[config.mk]
export PLATFORM = asap7
export DESIGN_NAME = ram_ref_arb
export DESIGN_NICKNAME = d
export VERILOG_FILES = /design/src/rtl/ram_ref_arb.sv
export SDC_FILE = /design/constraint.sdc
export NUM_CORES = 1
export LEC_CHECK = 0
export ABC_AREA = 0
export BUFFER_PORTS_ARGS = -buffer_cell BUFx2_ASAP7_75t_R
export CORE_MARGIN = 1
export CORE_UTILIZATION = 62
export CORNER = TC
export CTS_BUF_LIST = BUFx8_ASAP7_75t_R
export CTS_CLUSTER_DIAMETER = 10
export DETAILED_ROUTE_END_ITERATION = 10
export GPL_TIMING_DRIVEN = 0
export HOLD_SLACK_MARGIN = 6.0
export PLACE_DENSITY = 0.82
export SYNTH_ARGS = -nofsm -noshare
export SYNTH_HDL_FRONTEND = slang
export SYNTH_SLANG_ARGS = --single-unit
export TNS_END_PERCENT = 5
[constraint.sdc]
# times in ps, capacitances in fF
create_clock -name CLK -period 310 [get_ports CLK]
set_input_delay 62 -clock CLK [delete_from_list [all_inputs] [get_ports CLK]]
set_output_delay 62 -clock CLK [all_outputs]
set_load 2 [all_outputs]
[src/rtl/ram_ref_arb.sv]
// DRAM owner arbiter: grants CPU RAM cycles or runs a CAS-before-RAS refresh, one per timer period.
// Outputs are registered from the next state, so a grant or strobe appears one edge after the deciding sample.
module ram_ref_arb #(
   parameter int RAS_CYC = 3,
   parameter int PRE_CYC = 2
) (
   input  logic CLK,
   input  logic RST,
   input  logic RefReq,
   input  logic RefUrg,
   input  logic RAMReq,
   output logic RAMGnt,
   output logic RefBusy,
   output logic RefCAS,
   output logic RefRAS,
   output logic RefDone,
   output logic RefMiss
);

   typedef enum logic [2:0] {
      ST_IDLE    = 3'd0,
      ST_RAM     = 3'd1,
      ST_REF_CAS = 3'd2,
      ST_REF_RAS = 3'd3,
      ST_REF_PRE = 3'd4
   } state_t;

   localparam logic [3:0] RAS_TC = 4'(RAS_CYC - 1);
   localparam logic [3:0] PRE_TC = 4'(PRE_CYC - 1);

   state_t     r_state;
   state_t     w_next;
   logic [3:0] r_cnt;
   logic [3:0] w_cnt_nxt;
   logic       r_done;
   logic       r_hist;
   logic       r_gnt;
   logic       r_busy;
   logic       r_cas;
   logic       r_ras;
   logic       r_done_p;
   logic       r_miss;

   logic       w_pend;
   logic       w_in_ref;
   logic       w_done_evt;
   logic       w_miss_set;
   logic       w_nxt_ref;

   always_comb begin
      w_next     = r_state;
      w_pend     = RefReq && !r_done;
      w_in_ref   = (r_state == ST_REF_CAS) || (r_state == ST_REF_RAS) ||
                   (r_state == ST_REF_PRE);
      w_done_evt = (r_state == ST_REF_PRE) && (r_cnt == PRE_TC);
      // An in-flight refresh counts as serving the period that just ended.
      w_miss_set = r_hist && !RefReq && !r_done && !w_in_ref;

      case (r_state)
         ST_IDLE: begin
            if (w_pend && RefUrg) begin
               w_next = ST_REF_CAS;
            end else if (RAMReq) begin
               w_next = ST_RAM;
            end else if (w_pend) begin
               w_next = ST_REF_CAS;
            end
         end
         ST_RAM: begin
            if (!RAMReq) begin
               w_next = ST_IDLE;
            end
         end
         ST_REF_CAS: w_next = ST_REF_RAS;
         ST_REF_RAS: begin
            if (r_cnt == RAS_TC) begin
               w_next = ST_REF_PRE;
            end
         end
         ST_REF_PRE: begin
            if (r_cnt == PRE_TC) begin
               w_next = ST_IDLE;
            end
         end
         default: w_next = ST_IDLE;
      endcase

      w_nxt_ref = (w_next == ST_REF_CAS) || (w_next == ST_REF_RAS) ||
                  (w_next == ST_REF_PRE);

      // Counter restarts on every state entry and saturates instead of wrapping.
      w_cnt_nxt = r_cnt;
      if (w_next != r_state) begin
         w_cnt_nxt = 4'd0;
      end else if (r_cnt != 4'hF) begin
         w_cnt_nxt = r_cnt + 4'd1;
      end
   end

   always_ff @(posedge CLK) begin
      if (RST) begin
         r_state  <= ST_IDLE;
         r_cnt    <= 4'd0;
         r_done   <= 1'b0;
         r_hist   <= 1'b0;
         r_gnt    <= 1'b0;
         r_busy   <= 1'b0;
         r_cas    <= 1'b0;
         r_ras    <= 1'b0;
         r_done_p <= 1'b0;
         r_miss   <= 1'b0;
      end else begin
         r_state  <= w_next;
         r_cnt    <= w_cnt_nxt;
         r_hist   <= RefReq;
         // A low RefReq sample clears Done even on the completion edge.
         if (!RefReq) begin
            r_done <= 1'b0;
         end else if (w_done_evt) begin
            r_done <= 1'b1;
         end
         r_gnt    <= (w_next == ST_RAM);
         r_busy   <= w_nxt_ref;
         r_cas    <= (w_next == ST_REF_CAS) || (w_next == ST_REF_RAS);
         r_ras    <= (w_next == ST_REF_RAS);
         r_done_p <= w_done_evt;
         r_miss   <= r_miss || w_miss_set;
      end
   end

   assign RAMGnt  = r_gnt;
   assign RefBusy = r_busy;
   assign RefCAS  = r_cas;
   assign RefRAS  = r_ras;
   assign RefDone = r_done_p;
   assign RefMiss = r_miss;

endmodule
==> run_results.csv, run 1 <==
group,metric,value,unit
final_layout,utilization,83.05,%
critical_path,timing.rr.end,"r_cnt[1]",
route,vias,746,
die,io_pins,11,
timing,finClkSkew,1.430,ps
critical_path,rrSetupSlack,86,ps
timing,hold_viol_final,0,
clock_tree,worstSkewPairLatency,43,ps
critical_path,path_max_fanout,5,
synthesis,synth_seq_area_share,38.73,%
route,drc_errors,0,
synthesis,synth_cell_types,31,
worst_hold_path,hold_depth,2,
route,wl_m4,24,µm
global_route,overflow,0,
critical_path,rr_worst_depth,4,
synthesis,yosysWarnings,1,
critical_path,crit_path_start,"r_state[1]",
placement,placed_area,12.01,µm²
placement,placed_cells,119,
route,dr_wl_m3,83,µm
critical_path,crit_chain,"INVx2, BUFx2",
clock_tree,cts_resized,0,
critical_path,cpPeakStageDelay,75,ps
critical_path,worstPathRequired,248,ps
final_layout,drive_above_1_share,41.05,%
route,viasPerCell,6.065,
timing,maxSlewHeadroom,80.12,%
worst_hold_path,hold_start,"RST",
synthesis,syn-mean-instance-area,0.1285,µm²
synthesis,synth-xor-area-share,0,%
die,rows,14,
route,drt-initial-drc-count,18,
critical_path,critical-path-slowest-cell,"DFFHQNx1",
pwr,ir_drop,3.628,mV
synthesis,synth.ff_latch_count,14,
placement,hpwl,132.2,µm
timing,final_max_slew_viol_count,0,
critical_path,critical_path_class,"reg -> out",
clock_tree,path_clk_slew,13,ps
clock_tree,cts_buffer_depth,2,
timing,setup_viol,0,
placement,portBuffers,9,
synthesis,ys.flop_type,"DFFHQNx1",
die,fp.dieH,6.123,µm
worst_hold_path,hold_class,"in -> reg",
clock_tree,cts_inserted_buffers,3,
clock_tree,root_buffer,"BUFx8",
die,core_area,15.31,µm²
global_route,first_global_vias,713,
timing,fmax,4306,MHz
global_route,grt_pass1_wl,294,µm
clock_tree,numClockSinks,14,
route,antenna_left,0,
clock_tree,cts_tree,"done",
die,die_area,37.49,µm²
synthesis,syn_area,10.54,µm²
timing,period_needed,232.2,ps
clock_tree,cts-htree-levels,1,
clock_tree,ctsHoldBuffers,0,
final_layout,area_delta_synth_final,20.61,%
synthesis,synth_cells,82,
die,die_w,6.123,µm
route,wire_per_inst,1.398,µm
synthesis,synth-compound-area-share,20.19,%
synthesis,syn_nets,87,
final_layout,final_area,12.71,µm²
critical_path,r2r-start,"r_state[0]",
pwr,cellPowerDensity,12830,nW/µm²
synthesis,yosys.area_share.adder,0,%
synthesis,synth-simple-area-share,31.12,%
final_layout,layout.nets,101,
final_layout,n_antenna_cell,0,
global_route,grt_start_max_net_pins,10,
run_status,outcome,"finished, final reports clean",
route,wl,172,µm
timing,post-route-period-util,74.91,%
timing,tns,0,ps
route,dr.pass1.iters,3,
worst_hold_path,whs_endpoint,"RefMiss",
critical_path,cp.arrival,170,ps
synthesis,synthArstFlopShare,0,%
placement,gp_congestion,0.5099,
run,max-cap-violations,0,
timing,tightest_slew,63.61,ps
route,wl_m2,62,µm
timing,setup_slack,77.78,ps
clock_tree,cts_setup_buffers,0,
critical_path,cp-end-kind,"output port",
pwr,power.total,0.1632,mW
die,initial_core_util,68.85,%
critical_path,start_kind,"register",
global_route,grt_usage,6.336,%
placement,place_worst_setup_slack,77.53,ps
timing,hold_ws,32.91,ps
timing,rsz0062_at_grt,"false",
pwr,power.leakage,11.42,nW
synthesis,synth_comb_area_leader,"simple AND/OR/NAND/NOR gates",
final_layout,layoutNonFillerInstCount,123,
metal layers:
layer,global-route usage [%],share of wire (%),vias to the layer above
M7,0,0,-
M1,-,-,308
M3,11.87,48,51
M2,13.82,36,382
M5,1.942,1.7,0
M4,3.542,14,5
M6,0,0,0
layout make-up:
type,instances,area (µm²)
well taps,28,0.8165
inverters,15,0.6707
clock buffers,4,0.6998
fillers,72,2.595
multi-input cells,50,5.409
repair buffers,9,0.6561
flip-flops and latches,14,4.082
plain buffers,3,0.3791
cells in the mapped netlist (all sizes together), types with 2 or more instances:
cell	count	area (µm²)
AND2	5	0.4957
AND3	2	0.1895
AND4	5	0.5686
AO21	2	0.1750
AOI21	2	0.2333
BUF	3	0.3791
DFFHQN	14	4.082
INV	15	0.6707
NAND2	6	0.5832
NOR2	4	0.3499
OA21	5	0.5103
OA211	2	0.2333
OAI21	2	0.2333
OR3	4	0.3499
placed cells by master (no fill, tap or decap), types with 2 or more instances in the layout:
| cell | netlist | final |
|---|---|---|
| AND2x2 | 4 | 4 |
| AND4x2 | 4 | 4 |
| AO21x1 | 2 | 2 |
| AOI21x1 | 2 | 2 |
| BUFx2 | 0 | 9 |
| BUFx6f | 2 | 2 |
| BUFx8 | 0 | 4 |
| DFFHQNx1 | 14 | 14 |
| INVx1 | 14 | 14 |
| NAND2x1 | 5 | 5 |
| NOR2x1 | 4 | 4 |
| OA211x2 | 2 | 2 |
| OA21x2 | 5 | 5 |
| OAI21x1 | 2 | 2 |
| OR3x1 | 4 | 4 |
power breakdown:
group | internal [mW] | switching, mW | total [mW] | leakage (nW)
combinational | 0.0176 | 0.0168 | 0.0344 | 7.34
sequential | 0.0608 | 0.00665 | 0.0675 | 3.12
clock | 0.0435 | 0.0178 | 0.0613 | 0.955
total | 0.122 | 0.0413 | 0.163 | 11.4
critical path: cells and delay by family (launching register included):
| family | cells | cell delay (ps) |
|---|---|---|
| buffers and inverters | 2 | 51 |
| DFF | 1 | 75 |
how the worst max path moves through the flow:
stage                     endpoint  slack (ps)  cells past startpoint
after global placement    r_cnt[1]          78                      5
after detailed placement  r_cnt[1]          78                      5
after global routing        RefCAS          75                      2
after CTS                   RefCAS          79                      2
final                       RefCAS          78                      2
after floorplan           r_cnt[0]          93                      5
kinds of logic (layout without fill, tap and decap cells):
group           after synthesis  in the layout
simple gates                 32             32
compound gates               18             18
flops                        14             14
buf+inv                      18             31
flip-flops by register name, summed over array words and instances (netlist names):
signal   count
RefBusy      1
RefDone      1
RefRAS       1
r_cnt        4
r_state      3
RAMGnt       1
RefMiss      1
r_done       1
r_hist       1
No activity file was read; power rests on OpenSTA's default activity.
==> run 2, diff against run 1 <==
--- a/config.mk
+++ b/config.mk
@@ -8,14 +8,14 @@
 export ABC_AREA = 0
 export BUFFER_PORTS_ARGS = -buffer_cell BUFx2_ASAP7_75t_R
 export CORE_MARGIN = 1
-export CORE_UTILIZATION = 62
+export CORE_UTILIZATION = 52
 export CORNER = TC
 export CTS_BUF_LIST = BUFx8_ASAP7_75t_R
 export CTS_CLUSTER_DIAMETER = 10
 export DETAILED_ROUTE_END_ITERATION = 10
 export GPL_TIMING_DRIVEN = 0
 export HOLD_SLACK_MARGIN = 6.0
-export PLACE_DENSITY = 0.82
+export PLACE_DENSITY = 0.73
 export SYNTH_ARGS = -nofsm -noshare
 export SYNTH_HDL_FRONTEND = slang
 export SYNTH_SLANG_ARGS = --single-unit
==> constraint.sdc (replaced) <==
# times in ps, capacitances in fF
create_clock -name CLK -period 200 [get_ports CLK]
set_input_delay 40 -clock CLK [delete_from_list [all_inputs] [get_ports CLK]]
set_output_delay 40 -clock CLK [all_outputs]
set_load 2 [all_outputs]
==> run_results.csv, run 2 (same netlist as run 1, synthesis figures left out) <==
group,metric,value,unit
timing,setup_viol,7,
route,vias,755,
route,viasPerCell,5.763,
route,wl_m2,71,µm
timing,maxSlewHeadroom,80.02,%
placement,hpwl,134.5,µm
timing,setup_slack,-16.65,ps
run_status,outcome,"finished with violations",
die,core_area,19.13,µm²
final_layout,nFillCells,108,
clock_tree,numClockSinks,14,
route,wl,176,µm
route,antenna_left,0,
die,rows,16,
timing,finClkSkew,0.9520,ps
final_layout,n_antenna_cell,0,
run,max-cap-violations,0,
die,fp.dieH,6.502,µm
final_layout,drive_above_1_share,44.44,%
global_route,grt_pass1_wl,296,µm
final_layout,reg.largest.list,"r_cnt (4), r_state (3)",
route,highest_layer,"M5",
route,wire_per_inst,1.344,µm
timing,tightest_slew,63.95,ps
timing,fmax,4616,MHz
critical_path,start_kind,"register",
placement,portBuffers,9,
final_layout,final_area,13.17,µm²
route,dr.pass1.iters,3,
global_route,grt_start_max_net_pins,10,
die,io_pins,11,
critical_path,crit_chain,"AND2x4, OA211x2, OAI22x1, AND4x2",
die,initial_core_util,55.10,%
worst_hold_path,hold_class,"in -> reg",
timing,hold_viol_final,0,
placement,gp_congestion,0.4984,
route,drc_errors,0,
timing,rsz0062_at_grt,"true",
final_layout,area_delta_synth_final,24.90,%
route,drt-initial-drc-count,22,
clock_tree,cts_buffer_depth,2,
critical_path,cpPeakStageDelay,72,ps
timing,period_needed,216.6,ps
final_layout,final_common_cell,"INVx1",
die,die_area,42.28,µm²
placement,placed_area,12.13,µm²
route,wl_m4,21,µm
clock_tree,cts_tree,"done",
final_layout,layout.nets,106,
clock_tree,root_buffer,"BUFx8",
critical_path,path_max_fanout,5,
placement,placed_cells,123,
timing,final_max_slew_viol_count,0,
pwr,ir_drop,6.748,mV
final_layout,regMostFlops,"r_cnt",
critical_path,critical_path_class,"reg -> reg",
critical_path,worstPathRequired,232,ps
clock_tree,path_clk_slew,12,ps
final_layout,layoutNonFillerInstCount,131,
final_layout,final_cell_mix,"14 x INVx1, 13 x DFFHQNx1, 9 x BUFx2",
die,die_w,6.502,µm
pwr,power.leakage,12.19,nW
pwr,cellPowerDensity,18380,nW/µm²
critical_path,critical-path-slowest-cell,"DFFHQNx2",
critical_path,cp-end-kind,"register",
run_status,violations,"negative setup slack",
final_layout,largest_reg_flops,4,
global_route,grt_usage,5.585,%
route,dr_wl_m3,77,µm
critical_path,cp.arrival,249,ps
global_route,first_global_vias,700,
pwr,power.total,0.2420,mW
clock_tree,cts_inserted_buffers,3,
timing,post-route-period-util,108.3,%
global_route,overflow,0,
clock_tree,ctsHoldBuffers,0,
clock_tree,cts-htree-levels,1,
clock_tree,worstSkewPairLatency,43,ps
==> run 2: repair_timing <==
| action | 4_1_cts | 5_1_grt |
|---|---|---|
| pin swaps | 0 | 2 |
| gates resized for setup | 1 | 0 |
| setup buffers | 2 | 3 |
| endpoints found under the setup margin | 7 | 9 |
==> run 2: worst max-delay path: cells and delay by family (launching register included) <==
family | cells | cell delay, ps
AOI/OAI and AO/OA | 2 | 65
DFF | 1 | 72
and+or+nand+nor | 2 | 67
==> run 2: layer usage <==
| layer | GRT usage [%] | vias to the layer above |
|---|---|---|
| M7 | 0 | - |
| M6 | 0 | 0 |
| M5 | 2.664 | 0 |
| M4 | 2.700 | 6 |
| M3 | 9.498 | 41 |
| M2 | 12.84 | 391 |
| M1 | - | 317 |
==> run 2: power by group <==
group	leakage, nW	switching [mW]	internal (mW)
clock network	0.716	0.0267	0.0509
logic	8.30	0.0297	0.0325
registers	3.17	0.00778	0.0945
==> run 2: final cells by class <==
| class | count | area [µm²] | area share [%] |
|---|---|---|---|
| multi-input combinational | 50 | 5.409 | 41.09 |
| sequential | 14 | 4.097 | 31.12 |
| timing repair buffer | 14 | 1.152 | 8.749 |
| tap | 32 | 0.9331 | 7.088 |
| inverter | 15 | 0.6707 | 5.094 |
| clock buffer | 3 | 0.5249 | 3.987 |
| buffer | 3 | 0.3791 | 2.879 |
==> run 2: final timing paths <==
path	from	depth (start not counted)	endpoint	slack (ps)
worst max-delay path	r_state[1]	4	r_cnt[1]	-17
worst min-delay path	RST	2	RefMiss	11
worst max register to register	r_state[1]	4	r_cnt[1]	-17
worst min register to register	RefMiss	1	RefMiss	53
==> run 2: metrics by stage <==
stage	setup slack, ps	hold WS, ps	setup TNS [ps]	utilization (%)
finish	-16.65	10.71	-86.87	68.83
global placement	-26.01	52.72	-118.3	63.41
CTS	-16.13	11.07	-85.74	67.45
global route	-21.50	10.93	-127.8	68.83
floorplan	-14.38	49.65	-62.34	-
detailed placement	-25.43	53.28	-122.7	63.41
==> run 3, diff against run 2 <==
--- a/config.mk
+++ b/config.mk
@@ -7,6 +7,7 @@
 export LEC_CHECK = 0
 export ABC_AREA = 0
 export BUFFER_PORTS_ARGS = -buffer_cell BUFx2_ASAP7_75t_R
+export CAP_MARGIN = 10
 export CORE_MARGIN = 1
 export CORE_UTILIZATION = 52
 export CORNER = TC
@@ -16,6 +17,7 @@
 export GPL_TIMING_DRIVEN = 0
 export HOLD_SLACK_MARGIN = 6.0
 export PLACE_DENSITY = 0.73
+export SKIP_LAST_GASP = 1
 export SYNTH_ARGS = -nofsm -noshare
 export SYNTH_HDL_FRONTEND = slang
 export SYNTH_SLANG_ARGS = --single-unit
==> run_results.csv, run 3 (same netlist as run 1, synthesis figures left out) <==
group,metric,value,unit
critical_path,crit_chain,"AND2x4, OA211x2, OAI22x1, AND4x2",
final_layout,n_antenna_cell,0,
die,core_area,19.13,µm²
critical_path,start_kind,"register",
global_route,grt_usage,5.585,%
clock_tree,path_clk_slew,12,ps
route,viasPerCell,6.023,
pwr,p_int,0.1778,mW
die,io_pins,11,
route,dr.pass1.iters,2,
timing,tightest_slew,63.48,ps
global_route,overflow,0,
route,wl,177,µm
global_route,grt_pass1_wl,296,µm
critical_path,cp-end-kind,"register",
timing,hold_ws,10.71,ps
critical_path,crit_buf_inv,0,
run,max-cap-violations,0,
pwr,p_sw,0.06351,mW
final_layout,final_cell_mix,"14 x INVx1, 13 x DFFHQNx1, 9 x BUFx2",
pwr,seq_power_share,42.4,%
route,vias,789,
route,antenna_left,0,
timing,setup_viol,8,
worst_hold_path,hold_class,"in -> reg",
final_layout,final_common_cell,"INVx1",
clock_tree,worstSkewPairLatency,43,ps
final_layout,area_delta_synth_final,24.90,%
critical_path,worstPathRequired,232,ps
clock_tree,numClockSinks,14,
final_layout,final_area,13.17,µm²
die,initial_core_util,55.10,%
timing,fmax,4585,MHz
pwr,ir_drop,6.736,mV
timing,setup_slack,-18.08,ps
die,fp.dieH,6.502,µm
global_route,grt_start_max_net_pins,10,
final_layout,nFillCells,108,
placement,placed_area,12.13,µm²
timing,hold_viol_final,0,
timing,rsz0062_at_grt,"true",
placement,portBuffers,9,
timing,final_max_slew_viol_count,0,
clock_tree,cts_inserted_buffers,3,
pwr,power.leakage,12.19,nW
die,rows,16,
run_status,outcome,"finished with violations",
timing,finClkSkew,0.9449,ps
clock_tree,cts_tree,"done",
final_layout,layout.nets,106,
final_layout,reg.largest.list,"r_cnt (4), r_state (3)",
run_status,violations,"negative setup slack",
final_layout,drive_above_1_share,44.44,%
timing,period_needed,218.1,ps
route,drc_errors,0,
clock_tree,root_buffer,"BUFx8",
critical_path,critical_path_class,"reg -> reg",
critical_path,cpPeakStageDelay,72,ps
critical_path,path_max_fanout,5,
die,die_area,42.28,µm²
die,die_w,6.502,µm
global_route,first_global_vias,700,
pwr,pwr-share-clk,31.9,%
route,drt-initial-drc-count,16,
pwr,netSwitchingFraction,26.32,%
placement,gp_congestion,0.4984,
placement,hpwl,134.5,µm
pwr,cellPowerDensity,18330,nW/µm²
critical_path,critical-path-slowest-cell,"DFFHQNx2",
final_layout,largest_reg_flops,4,
pwr,p_comb_share,25.7,%
critical_path,path_delay_family,"flip-flops",
timing,post-route-period-util,109.0,%
critical_path,cp.arrival,250,ps
final_layout,regMostFlops,"r_cnt",
clock_tree,cts_buffer_depth,2,
timing,maxSlewHeadroom,80.16,%
clock_tree,cts-htree-levels,1,
pwr,power.total,0.2413,mW
clock_tree,ctsHoldBuffers,0,
route,wire_per_inst,1.351,µm
## run 3: cell counts in the layout (fill, tap and decap cells not counted)
Identical to the previous run, type by type.
## run 3: power groups by stage
stage                     logic (mW)  registers [mW]  clock network (mW)
after floorplan               0.0445           0.105                   0
after global placement        0.0521           0.106                   0
after detailed placement      0.0527           0.107                   0
after CTS                     0.0608           0.102              0.0774
after global routing          0.0649           0.103              0.0795
final                         0.0620           0.102              0.0770
## run 3: repair_timing
| action | 4_1_cts | 5_1_grt |
|---|---|---|
| setup endpoints to repair | 7 | 9 |
| resized for setup | 1 | 0 |
| gates cloned | 0 | 0 |
| setup buffers | 2 | 3 |
| pin swaps | 0 | 1 |
## run 3: worst reg2reg max path, stage by stage, from the launching register on
cell      delay, ps
DFFHQNx2         72
AND2x4           29
OA211x2          41
OAI22x1          26
AND4x2           40
## run 3: per-stage QoR
| step | setup slack (ps) | utilization, % | TNS (ps) | instances |
|---|---|---|---|---|
| 4_1_cts | -16.13 | 67.45 | -85.74 | 128 |
| 2_1_floorplan | -14.38 | - | -62.34 | 82 |
| 6_report | -18.08 | 68.83 | -94.44 | 131 |
| 3_3_place_gp | -26.01 | 63.41 | -118.3 | 123 |
| 5_1_grt | -21.50 | 68.83 | -128.0 | 131 |
| 3_5_place_dp | -25.43 | 63.41 | -122.7 | 123 |
## run 3: cell type report
cell class                      instances  area (µm²)  area share [%]
Timing Repair Buffer                   14       1.152           8.749
Buffer                                  3      0.3791           2.879
Sequential cell                        14       4.097           31.12
Multi-Input combinational cell         50       5.409           41.09
Inverter                               15      0.6707           5.094
Clock buffer                            3      0.5249           3.987
Tap cell                               32      0.9331           7.088
## run 3: final timing paths
check / depth (start not counted) / slack (ps) / start / end
max: 4 / -18 / r_state[1] / r_cnt[1]
min: 2 / 11 / RST / RefMiss
min reg2reg: 1 / 53 / RefMiss / RefMiss
max reg2reg: 4 / -18 / r_state[1] / r_cnt[1]
## run 3: routing by layer
metal | track usage [%] | vias to the layer above | wire length (µm)
M7 | 0 | - | 0
M6 | 0 | 0 | 0
M5 | 2.664 | 0 | 7
M4 | 2.700 | 8 | 19
M3 | 9.498 | 51 | 75
M2 | 12.84 | 413 | 75
M1 | - | 317 | -
